==> src/rtl/combo_pkg.sv <==
// Shared types and constants for the combination-lock code entry front end.
package combo_pkg;

  typedef enum logic [1:0] {
    WAIT_RELEASE = 2'd0,
    WAIT_PRESS   = 2'd1,
    HELD         = 2'd2
  } entry_state_t;

  localparam int CODE_W           = 4;
  localparam int DEFAULT_DEBOUNCE = 8;

endpackage

==> src/rtl/combo_debounce_core.sv <==
// Two-flop synchroniser plus vector debouncer; qual pulses once per stable run.
module combo_debounce_core #(
  parameter int DEBOUNCE_CYCLES = 8,
  parameter int CODE_W          = 4
) (
  input  logic              clk,
  input  logic              rst,
  input  logic [CODE_W-1:0] raw_code,
  output logic [CODE_W-1:0] cand,
  output logic              qual
);

  localparam int CNT_W = $clog2(DEBOUNCE_CYCLES + 1);
  localparam logic [CNT_W-1:0] CNT_MAX  = CNT_W'(DEBOUNCE_CYCLES);
  localparam logic [CNT_W-1:0] CNT_QUAL = CNT_W'(DEBOUNCE_CYCLES - 1);

  logic [CODE_W-1:0] sync1;
  logic [CODE_W-1:0] sync2;
  logic [CNT_W-1:0]  cnt;

  // Count saturates one past the qualify point so qual cannot repeat.
  always_ff @(posedge clk) begin
    if (!rst) begin
      sync1 <= '0;
      sync2 <= '0;
      cand  <= '0;
      cnt   <= '0;
    end else begin
      sync1 <= raw_code;
      sync2 <= sync1;
      if (sync2 != cand) begin
        cand <= sync2;
        cnt  <= '0;
      end else if (cnt < CNT_MAX) begin
        cnt <= cnt + CNT_W'(1);
      end
    end
  end

  assign qual = (sync2 == cand) && (cnt == CNT_QUAL);

endmodule

==> src/rtl/combo_code_entry.sv <==
// Code entry stage: debounced switches become one registered code word per press.
module combo_code_entry
  import combo_pkg::*;
#(
  parameter int DEBOUNCE_CYCLES = DEFAULT_DEBOUNCE
) (
  input  logic              CLK,
  input  logic              RST,
  input  logic [CODE_W-1:0] raw_code,
  input  logic              enable,
  output logic [CODE_W-1:0] code,
  output logic              code_valid,
  output logic              code_held
);

  entry_state_t      state;
  entry_state_t      next_state;
  logic [CODE_W-1:0] cand;
  logic              qual;
  logic [CODE_W-1:0] next_code;
  logic              next_valid;

  combo_debounce_core #(
    .DEBOUNCE_CYCLES(DEBOUNCE_CYCLES),
    .CODE_W         (CODE_W)
  ) u_core (
    .clk     (CLK),
    .rst     (RST),
    .raw_code(raw_code),
    .cand    (cand),
    .qual    (qual)
  );

  always_ff @(posedge CLK) begin
    if (!RST) begin
      state      <= WAIT_RELEASE;
      code       <= '0;
      code_valid <= 1'b0;
    end else begin
      state      <= next_state;
      code       <= next_code;
      code_valid <= next_valid;
    end
  end

  // A press only counts after a qualified all-released value has been seen.
  always_comb begin
    next_state = state;
    next_code  = code;
    next_valid = 1'b0;
    case (state)
      WAIT_RELEASE: begin
        if (qual && cand == '0) next_state = WAIT_PRESS;
      end
      WAIT_PRESS: begin
        if (qual && cand != '0) begin
          if (enable) begin
            next_state = HELD;
            next_code  = cand;
            next_valid = 1'b1;
          end else begin
            next_state = WAIT_RELEASE;
          end
        end
      end
      HELD: begin
        if (qual && cand == '0) next_state = WAIT_PRESS;
      end
      default: next_state = WAIT_RELEASE;
    endcase
  end

  assign code_held = (state == HELD);

endmodule

==> config.mk <==
export PLATFORM = asap7
export DESIGN_NAME = combo_code_entry
export DESIGN_NICKNAME = d
export VERILOG_FILES = /design/src/rtl/combo_pkg.sv /design/src/rtl/combo_debounce_core.sv /design/src/rtl/combo_code_entry.sv
export SDC_FILE = /design/constraint.sdc
export NUM_CORES = 1
export LEC_CHECK = 0
export BUFFER_PORTS_ARGS = -buffer_cell BUFx2_ASAP7_75t_R
export CAP_MARGIN = 10
export CORE_MARGIN = 1
export CORE_UTILIZATION = 53
export CORNER = BC
export CTS_BUF_LIST = BUFx2_ASAP7_75t_R BUFx4_ASAP7_75t_R BUFx8_ASAP7_75t_R
export CTS_CLUSTER_DIAMETER = 10
export DETAILED_ROUTE_END_ITERATION = 10
export HOLD_SLACK_MARGIN = 8.0
export PLACE_DENSITY = 0.86
export SKIP_CTS_REPAIR_TIMING = 1
export SLEW_MARGIN = 20
export SYNTH_ARGS = -nofsm -noshare
export SYNTH_HDL_FRONTEND = slang
export SYNTH_SLANG_ARGS = --single-unit
==> constraint.sdc <==
# times in ps, capacitances in fF
create_clock -name CLK -period 150 [get_ports CLK]
set_input_delay 30 -clock CLK [delete_from_list [all_inputs] [get_ports CLK]]
set_output_delay 30 -clock CLK [all_outputs]
set_load 0.5 [all_outputs]
==> asap7_excerpts/config.mk <==
# Excerpt of asap7/config.mk
# The design's config.mk overrides what is set with ?=.
export DONT_USE_CELLS          = *x1p*_ASAP7* *xp*_ASAP7*
export DONT_USE_CELLS          += SDF* ICG*
export IO_PLACER_H             ?= M4
export IO_PLACER_V             ?= M5
export MIN_ROUTING_LAYER       ?= M2
export MIN_CLK_ROUTING_LAYER   ?= M4
export MAX_ROUTING_LAYER       ?= M7
==> asap7_excerpts/tech.lef <==
# Excerpt of asap7/lef/asap7_tech_1x_201209.lef
LAYER M1
  TYPE ROUTING ;
  DIRECTION VERTICAL ;
  PITCH 0.036 ;
  WIDTH 0.018 ;
END M1
LAYER M2
  TYPE ROUTING ;
  DIRECTION HORIZONTAL ;
  WIDTH 0.018 ;
  PITCH 0.045 0.036 ;
END M2
LAYER M3
  TYPE ROUTING ;
  DIRECTION VERTICAL ;
  PITCH 0.036 ;
  WIDTH 0.018 ;
END M3
LAYER M4
  TYPE ROUTING ;
  DIRECTION HORIZONTAL ;
  PITCH 0.048 ;
  WIDTH 0.024 ;
END M4
LAYER M5
  TYPE ROUTING ;
  DIRECTION VERTICAL ;
  PITCH 0.048 ;
  WIDTH 0.024 ;
END M5
LAYER M6
  TYPE ROUTING ;
  DIRECTION HORIZONTAL ;
  PITCH 0.064 ;
  WIDTH 0.032 ;
END M6
LAYER M7
  TYPE ROUTING ;
  DIRECTION VERTICAL ;
  PITCH 0.064 ;
  WIDTH 0.032 ;
  TYPE ROUTING ;
  DIRECTION VERTICAL ;
END M7
# Excerpt of asap7/lef/asap7sc7p5t_28_R_1x_220121a.lef
SITE asap7sc7p5t
  CLASS CORE ;
  SIZE 0.054 BY 0.270 ;
END asap7sc7p5t
==> asap7_excerpts/setRC.tcl <==
# Excerpt of asap7/setRC.tcl
# kohm/um and fF/um, for estimates until the routed wires are extracted.
set_layer_rc -layer M2 -resistance 4.62311E-02 -capacitance 1.84542E-01
set_layer_rc -layer M3 -resistance 3.63251E-02 -capacitance 1.53955E-01
set_layer_rc -layer M4 -resistance 2.03083E-02 -capacitance 1.89434E-01
set_layer_rc -layer M5 -resistance 1.93005E-02 -capacitance 1.71593E-01
set_layer_rc -layer M6 -resistance 1.18619E-02 -capacitance 1.76146E-01
set_layer_rc -layer M7 -resistance 1.25311E-02 -capacitance 1.47030E-01
set_wire_rc -signal -resistance 3.23151E-02 -capacitance 1.73323E-01
set_wire_rc -clock -resistance 5.13971E-02 -capacitance 1.44549E-01
==> asap7_excerpts/cells.lib <==
/* Parts of the Liberty data used for synthesis and timing (excerpt, values as in the source). It
   holds, for a selection of cell families, the type with the most total area after synthesis (run
   1). Some cells of the worst setup path after layout (run 1) are included. Delay tables are given
   for some arcs of that path, cut to the rows and columns near its slews and loads. Of an arc's
   conditions, only those that set its delay on the path are kept. Further tables are examples, with
   their first few index points only. Units and nominal conditions, the same in each file, are given
   once. Everything else is left out. */
/* asap7/lib/NLDM/asap7sc7p5t_AO_RVT_FF_nldm_211120.lib.gz */
library (asap7sc7p5t_AO_RVT_FF_nldm_211120) {
  delay_model : table_lookup;
  capacitive_load_unit (1,ff);
  leakage_power_unit : "1pW";
  time_unit : "1ps";
  voltage_unit : "1V";
  nom_temperature : 0;
  nom_voltage : 0.77;
  operating_conditions (PVT_0P77V_0C) {
    process : 1;
    temperature : 0;
    voltage : 0.77;
  }
  lu_table_template (delay_template_7x7_x1) {
    variable_1 : input_net_transition;
    variable_2 : total_output_net_capacitance;
  }
  cell (AOI221x1_ASAP7_75t_R) {
    area : 0.20412;
    leakage_power () {
      value : 61.2019;
    }
    pin (Y) {
      direction : output;
      function : "(!A1 * !B1 * !C) + (!A1 * !B2 * !C) + (!A2 * !B1 * !C) + (!A2 * !B2 * !C)";
      max_capacitance : 46.08;
      timing () {
        related_pin : "A2";
        timing_sense : negative_unate;
        timing_type : combinational;
        when : "(A1 * B1 * !B2 * !C)";
        cell_rise (delay_template_7x7_x1) {
          index_1 ("20, 40, 80");
          index_2 ("0.72, 1.44");
          values ( \
            "13.447, 16.3875", \
            "15.7408, 18.9979", \
            "18.7052, 22.589" \
          );
        }
      }
    }
    pin (A1) {
      direction : input;
      capacitance : 0.975663;
    }
    pin (A2) {
      direction : input;
      capacitance : 0.929709;
    }
    pin (B1) {
      direction : input;
      capacitance : 0.978058;
    }
    pin (B2) {
      direction : input;
      capacitance : 0.937198;
    }
    pin (C) {
      direction : input;
      capacitance : 0.953341;
    }
  }
}
/* asap7/lib/NLDM/asap7sc7p5t_INVBUF_RVT_FF_nldm_220122.lib.gz */
library (asap7sc7p5t_INVBUF_RVT_FF_nldm_211120) {
  lu_table_template (delay_template_7x7_x1) {
    variable_1 : input_net_transition;
    variable_2 : total_output_net_capacitance;
  }
  cell (BUFx3_ASAP7_75t_R) {
    area : 0.08748;
    pin (Y) {
      direction : output;
      function : "A";
      max_capacitance : 92.16;
      timing () {
        related_pin : "A";
        timing_sense : positive_unate;
        timing_type : combinational;
        cell_fall (delay_template_7x7_x1) {
          index_1 ("20, 40, 80");
          index_2 ("1.44, 2.88, 5.76");
          values ( \
            "16.8735, 18.4813, 21.196", \
            "21.4569, 23.1935, 26.0286", \
            "27.9178, 29.7985, 32.795" \
          );
        }
      }
    }
    pin (A) {
      direction : input;
      capacitance : 0.693513;
    }
  }
}
/* asap7/lib/NLDM/asap7sc7p5t_SIMPLE_RVT_FF_nldm_211120.lib.gz */
library (asap7sc7p5t_SIMPLE_RVT_FF_nldm_250407) {
  lu_table_template (delay_template_7x7) {
    variable_1 : input_net_transition;
    variable_2 : total_output_net_capacitance;
  }
  power_lut_template (power_template_7x7) {
    variable_1 : input_transition_time;
    variable_2 : total_output_net_capacitance;
  }
  cell (AND2x2_ASAP7_75t_R) {
    area : 0.08748;
    cell_leakage_power : 91.3895;
    leakage_power () {
      value : 91.3895;
    }
    pin (Y) {
      direction : output;
      function : "(A * B)";
      max_capacitance : 92.16;
    }
    pin (A) {
      direction : input;
      capacitance : 0.565527;
    }
    pin (B) {
      direction : input;
      capacitance : 0.577011;
    }
  }
  cell (AND4x2_ASAP7_75t_R) {
    area : 0.11664;
    pin (Y) {
      direction : output;
      function : "(A * B * C * D)";
      max_capacitance : 92.16;
      timing () {
        related_pin : "A";
        timing_sense : positive_unate;
        timing_type : combinational;
        cell_fall (delay_template_7x7) {
          index_1 ("5, 10, 20");
          index_2 ("1.44, 2.88");
          values ( \
            "12.0733, 14.1819", \
            "13.7882, 15.8993", \
            "16.7743, 18.9133" \
          );
        }
      }
    }
    pin (A) {
      direction : input;
      capacitance : 0.656848;
    }
    pin (B) {
      direction : input;
      capacitance : 0.613642;
    }
    pin (C) {
      direction : input;
      capacitance : 0.611367;
    }
    pin (D) {
      direction : input;
      capacitance : 0.629098;
    }
  }
  cell (NOR2x1_ASAP7_75t_R) {
    area : 0.08748;
    cell_leakage_power : 45.8729;
    leakage_power () {
      value : 45.8729;
    }
    pin (Y) {
      direction : output;
      function : "(!A * !B)";
      max_capacitance : 46.08;
      internal_power () {
        related_pin : "B";
        rise_power (power_template_7x7) {
          index_1 ("5, 10, 20");
          index_2 ("0.72, 1.44");
          values ( \
            "0.582777, 0.596245", \
            "0.567803, 0.578972", \
            "0.565157, 0.570824" \
          );
        }
      }
    }
    pin (A) {
      direction : input;
      capacitance : 1.08944;
    }
    pin (B) {
      direction : input;
      capacitance : 1.10419;
    }
  }
  cell (OR3x2_ASAP7_75t_R) {
    area : 0.10206;
    pin (Y) {
      direction : output;
      function : "(A) + (B) + (C)";
      max_capacitance : 92.16;
      timing () {
        related_pin : "A";
        timing_sense : positive_unate;
        timing_type : combinational;
        cell_fall (delay_template_7x7) {
          index_1 ("10, 20, 40");
          index_2 ("1.44, 2.88, 5.76, 11.52");
          values ( \
            "23.9562, 26.8677, 31.597, 39.5291", \
            "26.8068, 29.7121, 34.4338, 42.3575", \
            "32.2855, 35.246, 39.9826, 47.9098" \
          );
        }
      }
    }
    pin (A) {
      direction : input;
      capacitance : 0.654571;
    }
    pin (B) {
      direction : input;
      capacitance : 0.613134;
    }
    pin (C) {
      direction : input;
      capacitance : 0.643408;
    }
  }
  cell (OR4x1_ASAP7_75t_R) {
    area : 0.10206;
    pin (Y) {
      direction : output;
      function : "(A) + (B) + (C) + (D)";
      max_capacitance : 46.08;
      timing () {
        related_pin : "D";
        timing_sense : positive_unate;
        timing_type : combinational;
        cell_fall (delay_template_7x7) {
          index_1 ("5, 10");
          index_2 ("1.44, 2.88, 5.76");
          values ( \
            "28.3551, 33.0621, 40.9857", \
            "29.148, 33.85, 41.7729" \
          );
        }
      }
    }
    pin (A) {
      direction : input;
      capacitance : 0.65693;
    }
    pin (B) {
      direction : input;
      capacitance : 0.613645;
    }
    pin (C) {
      direction : input;
      capacitance : 0.612334;
    }
    pin (D) {
      direction : input;
      capacitance : 0.630443;
    }
  }
}
/* asap7/lib/NLDM/asap7sc7p5t_SEQ_RVT_FF_nldm_220123.lib */
library (asap7sc7p5t_SEQ_RVT_FF_nldm_220123) {
  lu_table_template (delay_template_7x7) {
    variable_1 : input_net_transition;
    variable_2 : total_output_net_capacitance;
  }
  power_lut_template (passive_power_template_7x1) {
    variable_1 : input_transition_time;
  }
  cell (DFFHQNx1_ASAP7_75t_R) {
    area : 0.2916;
    leakage_power () {
      value : 150.698;
    }
    pin (QN) {
      direction : output;
      function : "IQN";
      max_capacitance : 46.08;
      timing () {
        related_pin : "CLK";
        timing_sense : non_unate;
        timing_type : rising_edge;
        cell_fall (delay_template_7x7) {
          index_1 ("20, 40");
          index_2 ("1.44, 2.88, 5.76");
          values ( \
            "40.0331, 45.8049, 54.6668", \
            "43.9543, 49.7248, 58.5865" \
          );
        }
      }
    }
    pin (CLK) {
      direction : input;
      capacitance : 0.52201;
      internal_power () {
        when : "(!D * !QN)";
        fall_power (passive_power_template_7x1) {
          index_1 ("5, 10, 20");
          values ( \
            "0.729938, 0.724046, 0.718802" \
          );
        }
      }
    }
    pin (D) {
      direction : input;
      capacitance : 0.62135;
    }
    ff (IQN,IQNN) {
      clocked_on : "CLK";
      next_state : "!D";
    }
  }
}
* Use of the excerpt's cells after synthesis (run 1)
** Cells by type
- DFFHQNx1 :: count 23, area of all instances 6.707 um^2
- NOR2x1 :: count 11, area of all instances 0.962 um^2
- AOI221x1 :: count 4, area of all instances 0.816 um^2
- AND2x2 :: count 8, area of all instances 0.700 um^2
- OR4x1 :: count 3, area of all instances 0.306 um^2
- AND4x2 :: count 2, area of all instances 0.233 um^2
- OR3x2 :: count 1, area of all instances 0.102 um^2
- other types (16) :: count 36, area of all instances 3.426 um^2
- all cells :: count 88, area of all instances 13.253 um^2

* Slew, load and delay along the final worst setup path (run 1)
With extracted wires. A load is pins plus wire; the timer also models wire resistance, so a delay can differ from the table's value at that load.
** Launch
- Path type :: flip-flop to flip-flop
- Launch clock arrival :: 35.2 ps
** Arcs
- DFFHQNx1 :: arc CLK -> QN, transitions rise -> fall, input wire delay 0.0 ps, input transition 28.3 ps, fanout 2, load capacitance 2.47 fF, cell delay 45.7 ps, output arrival 80.9 ps
- BUFx3 :: arc A -> Y, transitions fall -> fall, input wire delay 0.2 ps, input transition 23.1 ps, fanout 3, load capacitance 3.11 fF, cell delay 19.3 ps, output arrival 100.4 ps
- AND4x2 :: arc A -> Y, transitions fall -> fall, input wire delay 0.2 ps, input transition 9.1 ps, fanout 2, load capacitance 1.63 fF, cell delay 13.7 ps, output arrival 114.3 ps
- OR4x1 :: arc D -> Y, transitions fall -> fall, input wire delay 0.2 ps, input transition 7.4 ps, fanout 2, load capacitance 1.57 fF, cell delay 29.1 ps, output arrival 143.6 ps
- OR3x2 :: arc A -> Y, transitions fall -> fall, input wire delay 0.1 ps, input transition 14.6 ps, fanout 5, load capacitance 5.43 fF, cell delay 32.1 ps, output arrival 175.8 ps
- AOI221x1 :: arc A2 -> Y, transitions fall -> rise, input wire delay 0.5 ps, input transition 21.3 ps, fanout 1, load capacitance 0.92 fF, cell delay 14.4 ps, output arrival 190.7 ps
** End of the path
- Arrival time :: 190.8 ps
- Required time :: 174.0 ps
- Slack :: -16.9 ps

==> flow_summary.toml, run 1 <==
[status]
outcome = "finished with violations"
violations = "setup timing"

[placement]
port_buffers = 12
gp_congestion = 0.4677
pre_cts_ws_ps = -14.79
hpwl_um = 142.5

[sta]
clock.fmax_mhz = 5993
hold_viol = 0
slew_viol_final = 0
fin_ws_ps = -16.87
min_period_ps = 166.9
fin_tns_setup_ps = -111.2
fin_skew_ps = 3.204
period_share_pct = 111.2
grt_setup_unrepaired = "yes"
worst_pin_slew_ps = 32.15
timing.slew.headroom_pct = 89.95
setup_viol = 11

[global_route]
grt_max_degree = 14
grt_use_total_pct = 4.833
grt_overflow = 0
grt_pass1_vias = 821
grt_pass1_wl_um = 307

[route]
drtIter0Drc = 10
drc = 0
ant_nets = 0
drt_first_pass_iters = 2
wire_per_inst_um = 1.143
num_vias = 830
drt-total-wl_um = 184
via_per_inst = 5.155

[final_layout]
area_growth_pct = 32.02
diodes = 0
drive_above_1_share_pct = 48.00
layout.nets = 133

[synthesis]
yosys_warnings = 1
ys_top_cells_by_area = "DFFHQNx1 51%, NOR2x1 7.3%, AOI221x1 6.2%"
ys_types = 23
syn_area_um2 = 13.25
synth_ff_type = "DFFHQNx1"
synth.net_count = 95
ys_seq_area_share_pct = 50.61
synth_common_cells = "23 x DFFHQNx1, 11 x INVx1, 11 x NOR2x1"
syn_inst = 88
async_reset_ff_share_pct = 0
synth_top_area_cell = "DFFHQNx1"
yosys.area.top_type_share_pct = 50.61
synth.avg_cell_area_um2 = 0.1506
synth-seq-cells = 23
yosys.cell_count.top_type = "DFFHQNx1"

[cts]
cts_tree = "done"
cts_buffers = 3
cts_sinks = 23
h-tree-depth = 1
cts_max_path_buffers = 2
path_clk_slew_ps = 28
clock_latency_ps = 36
root_buffer = "BUFx2"

[setup_path]
reg2reg_from = "u_core.cand[2]"
critical_path_class = "flip-flop to flip-flop"
cp_data_required_time_ps = 174
cp_cell_sequence = "BUFx3, AND4x2, OR4x1, OR3x2, AOI221x1"
cp_max_fo = 5
cp-end-kind = "flip-flop"
critPathArrivalTime_ps = 191
rrSetupSlack_ps = -17
startpoint = "u_core.cand[2]"
max_stage_delay_ps = 46
crit_slowest_cell = "DFFHQNx1"
cp-endpoint = "code[1]"
cp-start-kind = "flip-flop"
rr_endpoint = "code[1]"
r2r_cells = 5

[floorplan]
pin_count = 13
die-width_um = 7
core_area_um2 = 24.14
initial_core_util_pct = 54.89
dieArea_um2 = 49.00
die_h_um = 7
rows = 18

[run]
drv_cap = 0

[worst_hold_path]
min_path_type = "primary input to flip-flop"

[power]
p_total_mw = 0.3998
p_per_area_nw_per_um2 = 22850
power_leakage_nw = 11.10
max-vdd-ir-drop_mv = 9.649
-- stage by stage --
step	hold WS, ps	utilization, %	cell area [um^2]	cells
CTS	2.285	69.26	16.72	154
floorplan	32.15	-	13.25	88
finish	13.52	72.46	17.50	161
detailed placement	33.19	68.12	16.45	150
global placement	32.81	68.12	16.45	150
global route	11.80	72.46	17.50	161
-- cell usage in the layout, fill, tap and decap left out, types with 2 or more instances in the layout --
cell type and count:
DFFHQNx1 23, BUFx3 19, BUFx2 18, INVx1 10, NOR2x1 10, AND2x2 8, AOI221x1 4, XOR2x2 3
AND4x1 3, OR3x1 3, AND3x1 3, BUFx6f 3, INVx2 2, OR4x1 2, AND4x2 2
-- worst max-delay path: cells and delay by family, from the launching register on --
| family | cells | cell delay [ps] |
|---|---|---|
| AND/OR/NAND/NOR | 3 | 75 |
| flip-flops | 1 | 46 |
| buffers and inverters | 1 | 19 |
| AO/OA/AOI/OAI | 1 | 14 |
-- logic make-up after synthesis --
kind of cell | synth area share, %
XOR/XNOR | 6.161
buffers and inverters | 6.381
flip-flops | 50.61
AND/OR/NAND/NOR | 26.73
AO/OA/AOI/OAI | 10.12
-- where the power goes --
| group | leakage, nW | internal [mW] | switching, mW |
|---|---|---|---|
| clock network | 0.163 | 0.0297 | 0.0706 |
| logic | 7.18 | 0.0351 | 0.0242 |
| registers | 3.76 | 0.236 | 0.00393 |
| total | 11.1 | 0.301 | 0.0988 |
-- registers in the layout, summed over array words and instances (netlist names) --
name and flops:
state 2, u_core.cand 4, u_core.sync1 4, code_valid 1, code 4, u_core.sync2 4
u_core.cnt 4
-- area by class of cell --
type | instances | area [um^2]
Inverter | 11 | 0.4957
Multi-Input combinational cell | 50 | 5.774
Sequential cell | 23 | 6.707
Timing Repair Buffer | 37 | 3.193
Clock inverter | 1 | 0.05832
Fill cell | 125 | 6.648
Clock buffer | 3 | 0.2187
Tap cell | 36 | 1.050
-- worst min-delay path by stage --
stage,cells after the start,start,slack [ps],endpoint
after global placement,1,u_core.sync1[0],33,u_core.sync2[0]
final,2,RST,14,u_core.sync1[0]
after global routing,2,RST,12,u_core.sync1[3]
after floorplan,1,raw_code[0],32,u_core.sync1[0]
after CTS,2,raw_code[0],2,u_core.sync1[0]
after detailed placement,1,u_core.sync1[2],33,u_core.sync2[2]
-- layer usage --
layer  wire [um]  track usage [%]  part of all wire, %  vias up
M1             -                -                    -      365
M2            74            9.174                   40      427
M3            93            9.891                   51       32
M4            12            2.190                  6.5        6
M5             4            2.412                  2.2        0
M6             0                0                    0        0
M7             0                0                    0        -
Note: power is estimated with default switching activity, not from simulation.
==> run 2: changes to the inputs <==
--- a/config.mk
+++ b/config.mk
@@ -19,4 +19,6 @@
 export SLEW_MARGIN = 20
 export SYNTH_ARGS = -nofsm -noshare
 export SYNTH_HDL_FRONTEND = slang
+export SYNTH_HIERARCHICAL = 1
+export SYNTH_MINIMUM_KEEP_SIZE = 0
 export SYNTH_SLANG_ARGS = --single-unit
==> run 2 against run 1 <==
Net effect:
- the run still ends with setup timing unresolved
- clock-buffer cell count is 1 higher
- global-route usage is 0.18 points higher
- core utilization grew 1.6 points
- final area down 5.6%
- critical path type unchanged
- largest power group unchanged
==> flow_summary.toml, run 2 <==
[status]
outcome = "finished with violations"
violations = "setup timing"

[route]
drc = 0
drt-total-wl_um = 183
drt_first_pass_iters = 1
wire_per_inst_um = 1.151
via_per_inst = 5.126
drtIter0Drc = 0
m4_length_um = 12
drt-m2-wl_um = 70
num_vias = 815
ant_nets = 0
route.m3.wl_um = 96

[floorplan]
initial_core_util_pct = 57.97
die-width_um = 6.939
dieArea_um2 = 48.15
rows = 17
pin_count = 13
die_h_um = 6.939
core_area_um2 = 22.31

[power]
p_per_area_nw_per_um2 = 23500
p_total_mw = 0.3882
power_leakage_nw = 11.07
max-vdd-ir-drop_mv = 8.552

[sta]
period_share_pct = 118.3
fin_ws_ps = -27.50
timing.slew.headroom_pct = 83.45
hold_slack_ps = 15.08
min_period_ps = 177.5
grt_setup_unrepaired = "yes"
setup_viol = 7
fin_tns_setup_ps = -151.5
hold_viol = 0
clock.fmax_mhz = 5634
worst_pin_slew_ps = 52.96
fin_skew_ps = 2.413
slew_viol_final = 0

[cts]
root_buffer = "BUFx2"
clock_latency_ps = 35
h-tree-depth = 1
cts_max_path_buffers = 2
cts_buffers = 3
path_clk_slew_ps = 27
cts_tree = "done"
cts_sinks = 23

[setup_path]
max_stage_delay_ps = 46
cp-start-kind = "flip-flop"
rrSetupSlack_ps = -27
cp-end-kind = "flip-flop"
cp_cell_sequence = "XNOR2x1, AND4x2, AND2x4, AND5x2, OR2x2, OA211x2"
cp_max_fo = 5
critPathArrivalTime_ps = 206
cp_data_required_time_ps = 178
critical_path_class = "flip-flop to flip-flop"
crit_slowest_cell = "DFFHQNx1"

[synthesis]
synth_ff_type = "DFFHQNx1"
ys_seq_area_share_pct = 51.86
syn_inst = 95
yosys.area.top_type_share_pct = 51.86
async_reset_ff_share_pct = 0
synth_top_area_cell = "DFFHQNx1"
ys_top_cells_by_area = "DFFHQNx1 52%, AND2x2 10%, INVx1 7.8%"
synth.net_count = 102
ys_types = 21
syn_area_um2 = 12.93
synth-seq-cells = 23
synth_common_cells = "23 x DFFHQNx1, 23 x INVx1, 15 x AND2x2"
synth.avg_cell_area_um2 = 0.1361
yosys_warnings = 33

[final_layout]
diodes = 0
fin_util_pct = 74.05
fin_area_um2 = 16.52
area_growth_pct = 27.74
final_common_cell = "DFFHQNx1"
mostFrequentLayoutCells = "23 x DFFHQNx1, 22 x INVx1, 20 x BUFx2"
layout.nets = 133
finalNonFillerCells = 159
drive_above_1_share_pct = 52.80

[placement]
gp_congestion = 0.4695
post_dp_cell_area_um2 = 15.75
port_buffers = 12
pre_cts_ws_ps = -29.83
placed_cells_incl_taps = 149
hpwl_um = 147

[global_route]
grt_use_total_pct = 5.010
grt_pass1_wl_um = 308
grt_pass1_vias = 792
grt_overflow = 0
grt_max_degree = 24

[run]
drv_cap = 0

[worst_hold_path]
min_path_type = "primary input to flip-flop"
-- run 2: cell count changes in the layout (fill, tap and decap cells not counted), moves of 3 or more --
| cell | change |
|---|---|
| OA211x2 | +4 |
| XNOR2x1 | +4 |
| NOR2x1 | -9 |
| AND2x2 | +6 |
| AOI221x1 | -4 |
| BUFx6f | -3 |
| BUFx3 | -8 |
| OR2x2 | +4 |
| XOR2x2 | -3 |
| INVx1 | +12 |
-- run 2: final timing paths --
check | start | endpoint | cells after the start
max | u_core/sync2[3] | code[2] | 6
max reg2reg | u_core/sync2[3] | code[2] | 6
min | raw_code[0] | u_core/sync1[0] | 3
min reg2reg | u_core/sync1[1] | u_core/sync2[1] | 2
-- run 2: layout make-up --
cell class              count  area [um^2]
multi-input cells          48        5.380
well taps                  34       0.9914
inverters                  23        1.021
flip-flops and latches     23        6.707
clock buffers               4       0.2916
repair buffers             27        2.129
fillers                   133        5.788
-- run 2: worst max-delay path, delay by kind of cell (launching register included) --
kind	cells	cell delay [ps]
and+or+nand+nor	4	85
AOI/OAI and AO/OA	1	19
xor gates and xnor gates	1	20
DFF	1	46
-- run 2: power by group --
| part | internal, mW | leakage (nW) | switching [mW] | total (mW) |
|---|---|---|---|---|
| registers | 0.236 | 3.76 | 0.00412 | 0.240 |
| clock network | 0.0358 | 0.174 | 0.0682 | 0.104 |
| logic | 0.0262 | 7.14 | 0.0176 | 0.0438 |
-- run 2: cells by family (layout without fill, tap and decap cells) --
kind of cell | after synthesis | in the layout | share of synthesized area [%]
compound gates | 10 | 10 | 9.245
simple gates | 33 | 33 | 23.90
flops | 23 | 23 | 51.86
buf+inv | 24 | 54 | 8.343
xor+xnor | 5 | 5 | 6.652
-- run 2: layer usage --
layer  up-vias  part of all wire, %  global-route usage, %
M7           -                    0                      0
M2         428                   38                  9.498
M4           7                  6.6                  1.784
M6           0                    0                      0
M1         350                    -                      -
M5           0                  2.2                  1.821
M3          30                   52                  11.10
==> run 3: changes to the inputs <==
--- a/config.mk
+++ b/config.mk
@@ -13,6 +13,7 @@
 export CTS_BUF_LIST = BUFx2_ASAP7_75t_R BUFx4_ASAP7_75t_R BUFx8_ASAP7_75t_R
 export CTS_CLUSTER_DIAMETER = 10
 export DETAILED_ROUTE_END_ITERATION = 10
+export GPL_TIMING_DRIVEN = 0
 export HOLD_SLACK_MARGIN = 8.0
 export PLACE_DENSITY = 0.86
 export SKIP_CTS_REPAIR_TIMING = 1
==> run 3 against run 2 <==
Net effect:
- the flow still finishes with violations (setup timing)
- non-clock buffer count decreased by 7
- register-to-register slack got worse by 8 ps
- clock-buffer cell count unchanged
==> flow_summary.toml, run 3 (synthesis gave the netlist of run 2 again) <==
[floorplan]
die_h_um = 6.939
die-width_um = 6.939
dieArea_um2 = 48.15
core_area_um2 = 22.31
rows = 17
initial_core_util_pct = 57.97
pin_count = 13

[power]
p_total_mw = 0.3801
power_leakage_nw = 10.31
max-vdd-ir-drop_mv = 9.096
p_per_area_nw_per_um2 = 23920

[global_route]
m3_usage_pct = 9.361
grt_pass1_vias = 727
grt_overflow = 0
grt_pass1_wl_um = 290
grt_use_total_pct = 4.642
m2_usage_pct = 9.922
grt.busiest_layer = "M2"
grt_max_degree = 15
grtUsagem4_pct = 2.294

[setup_path]
cp-end-kind = "flip-flop"
cp_cell_sequence = "XNOR2x1, AND4x2, AND2x4, AND5x2, OR2x2, OA211x2"
reg2reg_from = "u_core/sync2[3]"
cp.buffers_inverters = 0
cp-start-kind = "flip-flop"
crit_family = "simple AND/OR/NAND/NOR gates"
max_stage_delay_ps = 46
critical_path_class = "flip-flop to flip-flop"
rr_endpoint = "code[1]"
rrSetupSlack_ps = -36
crit_slowest_cell = "DFFHQNx1"
cp_max_fo = 5
critPathArrivalTime_ps = 214
r2r_cells = 6
cp_data_required_time_ps = 178

[cts]
path_clk_slew_ps = 27
cts_buffers = 3
root_buffer = "BUFx2"
h-tree-depth = 1
cts_sinks = 23
cts_tree = "done"
clock_latency_ps = 35
cts_max_path_buffers = 2

[route]
num_vias = 734
via_per_inst = 4.829
drtIter0Drc = 14
wire_per_inst_um = 1.092
drc = 0
drt-total-wl_um = 166
drt_first_pass_iters = 2
ant_nets = 0

[sta]
grt_setup_unrepaired = "yes"
fin_tns_setup_ps = -190.3
fin_skew_ps = 2.500
fin_ws_ps = -35.66
period_share_pct = 123.8
min_period_ps = 185.7
clock.fmax_mhz = 5386
timing.slew.headroom_pct = 87.54
hold_viol = 0
worst_pin_slew_ps = 39.87
setup_viol = 7
slew_viol_final = 0

[worst_hold_path]
holdCritStartpoint = "RST"
holdPathStages = 2
min_path_type = "primary input to flip-flop"
holdPathEnd = "state[0]"

[run]
drv_cap = 0

[placement]
gp_congestion = 0.4867
port_buffers = 12
hpwl_um = 125.4
post_dp_cell_area_um2 = 15.03

[final_layout]
final_common_cell = "DFFHQNx1"
drive_above_1_share_pct = 50.00
fin_util_pct = 71.24
fin_area_um2 = 15.89
mostFrequentLayoutCells = "23 x DFFHQNx1, 22 x INVx1, 21 x BUFx2"
diodes = 0
area_growth_pct = 22.89
layout.nets = 126

[status]
violations = "setup timing"
outcome = "finished with violations"
==> run 3: cell count changes in the layout (fill, tap and decap cells not counted), sizes merged <==
cell / before / now
BUF: 31 / 24
==> run 3: power by group <==
part	internal, mW	leakage (nW)	switching, mW
sequential	0.236	3.76	0.00495
combinational	0.0197	6.38	0.0152
clock	0.0358	0.174	0.0682
==> run 3: worst max-delay path by stage <==
stage | start | endpoint | cells after the start
2_1_floorplan | u_core/sync2[0] | code[0] | 6
3_3_place_gp | u_core/sync2[0] | code[0] | 6
3_5_place_dp | u_core/sync2[1] | code[0] | 6
4_1_cts | u_core/sync2[1] | code[1] | 6
5_1_grt | u_core/sync2[3] | code[1] | 6
6_report | u_core/sync2[3] | code[1] | 6
==> run 3: stage by stage <==
stage	setup slack (ps)	instances	hold WS (ps)
after floorplan	-31.06	95	29.46
after global placement	-36.26	141	41.38
after detailed placement	-37.70	141	41.97
after CTS	-36.07	145	3.260
after global routing	-40.77	152	13.56
final	-35.66	152	15.35
==> run 3: layout make-up <==
| class | count | area [um^2] |
|---|---|---|
| plain buffers | 1 | 0.07290 |
| fillers | 119 | 6.415 |
| multi-input cells | 48 | 5.380 |
| clock buffers | 4 | 0.2916 |
| repair buffers | 19 | 1.429 |
| well taps | 34 | 0.9914 |
| flip-flops and latches | 23 | 6.707 |
| inverters | 23 | 1.021 |
==> run 3: routing by layer <==
metal	routed length [um]	vias to the layer above
M5	1	0
M4	9	5
M2	71	366
M6	0	0
M7	0	-
M3	84	27
M1	-	336
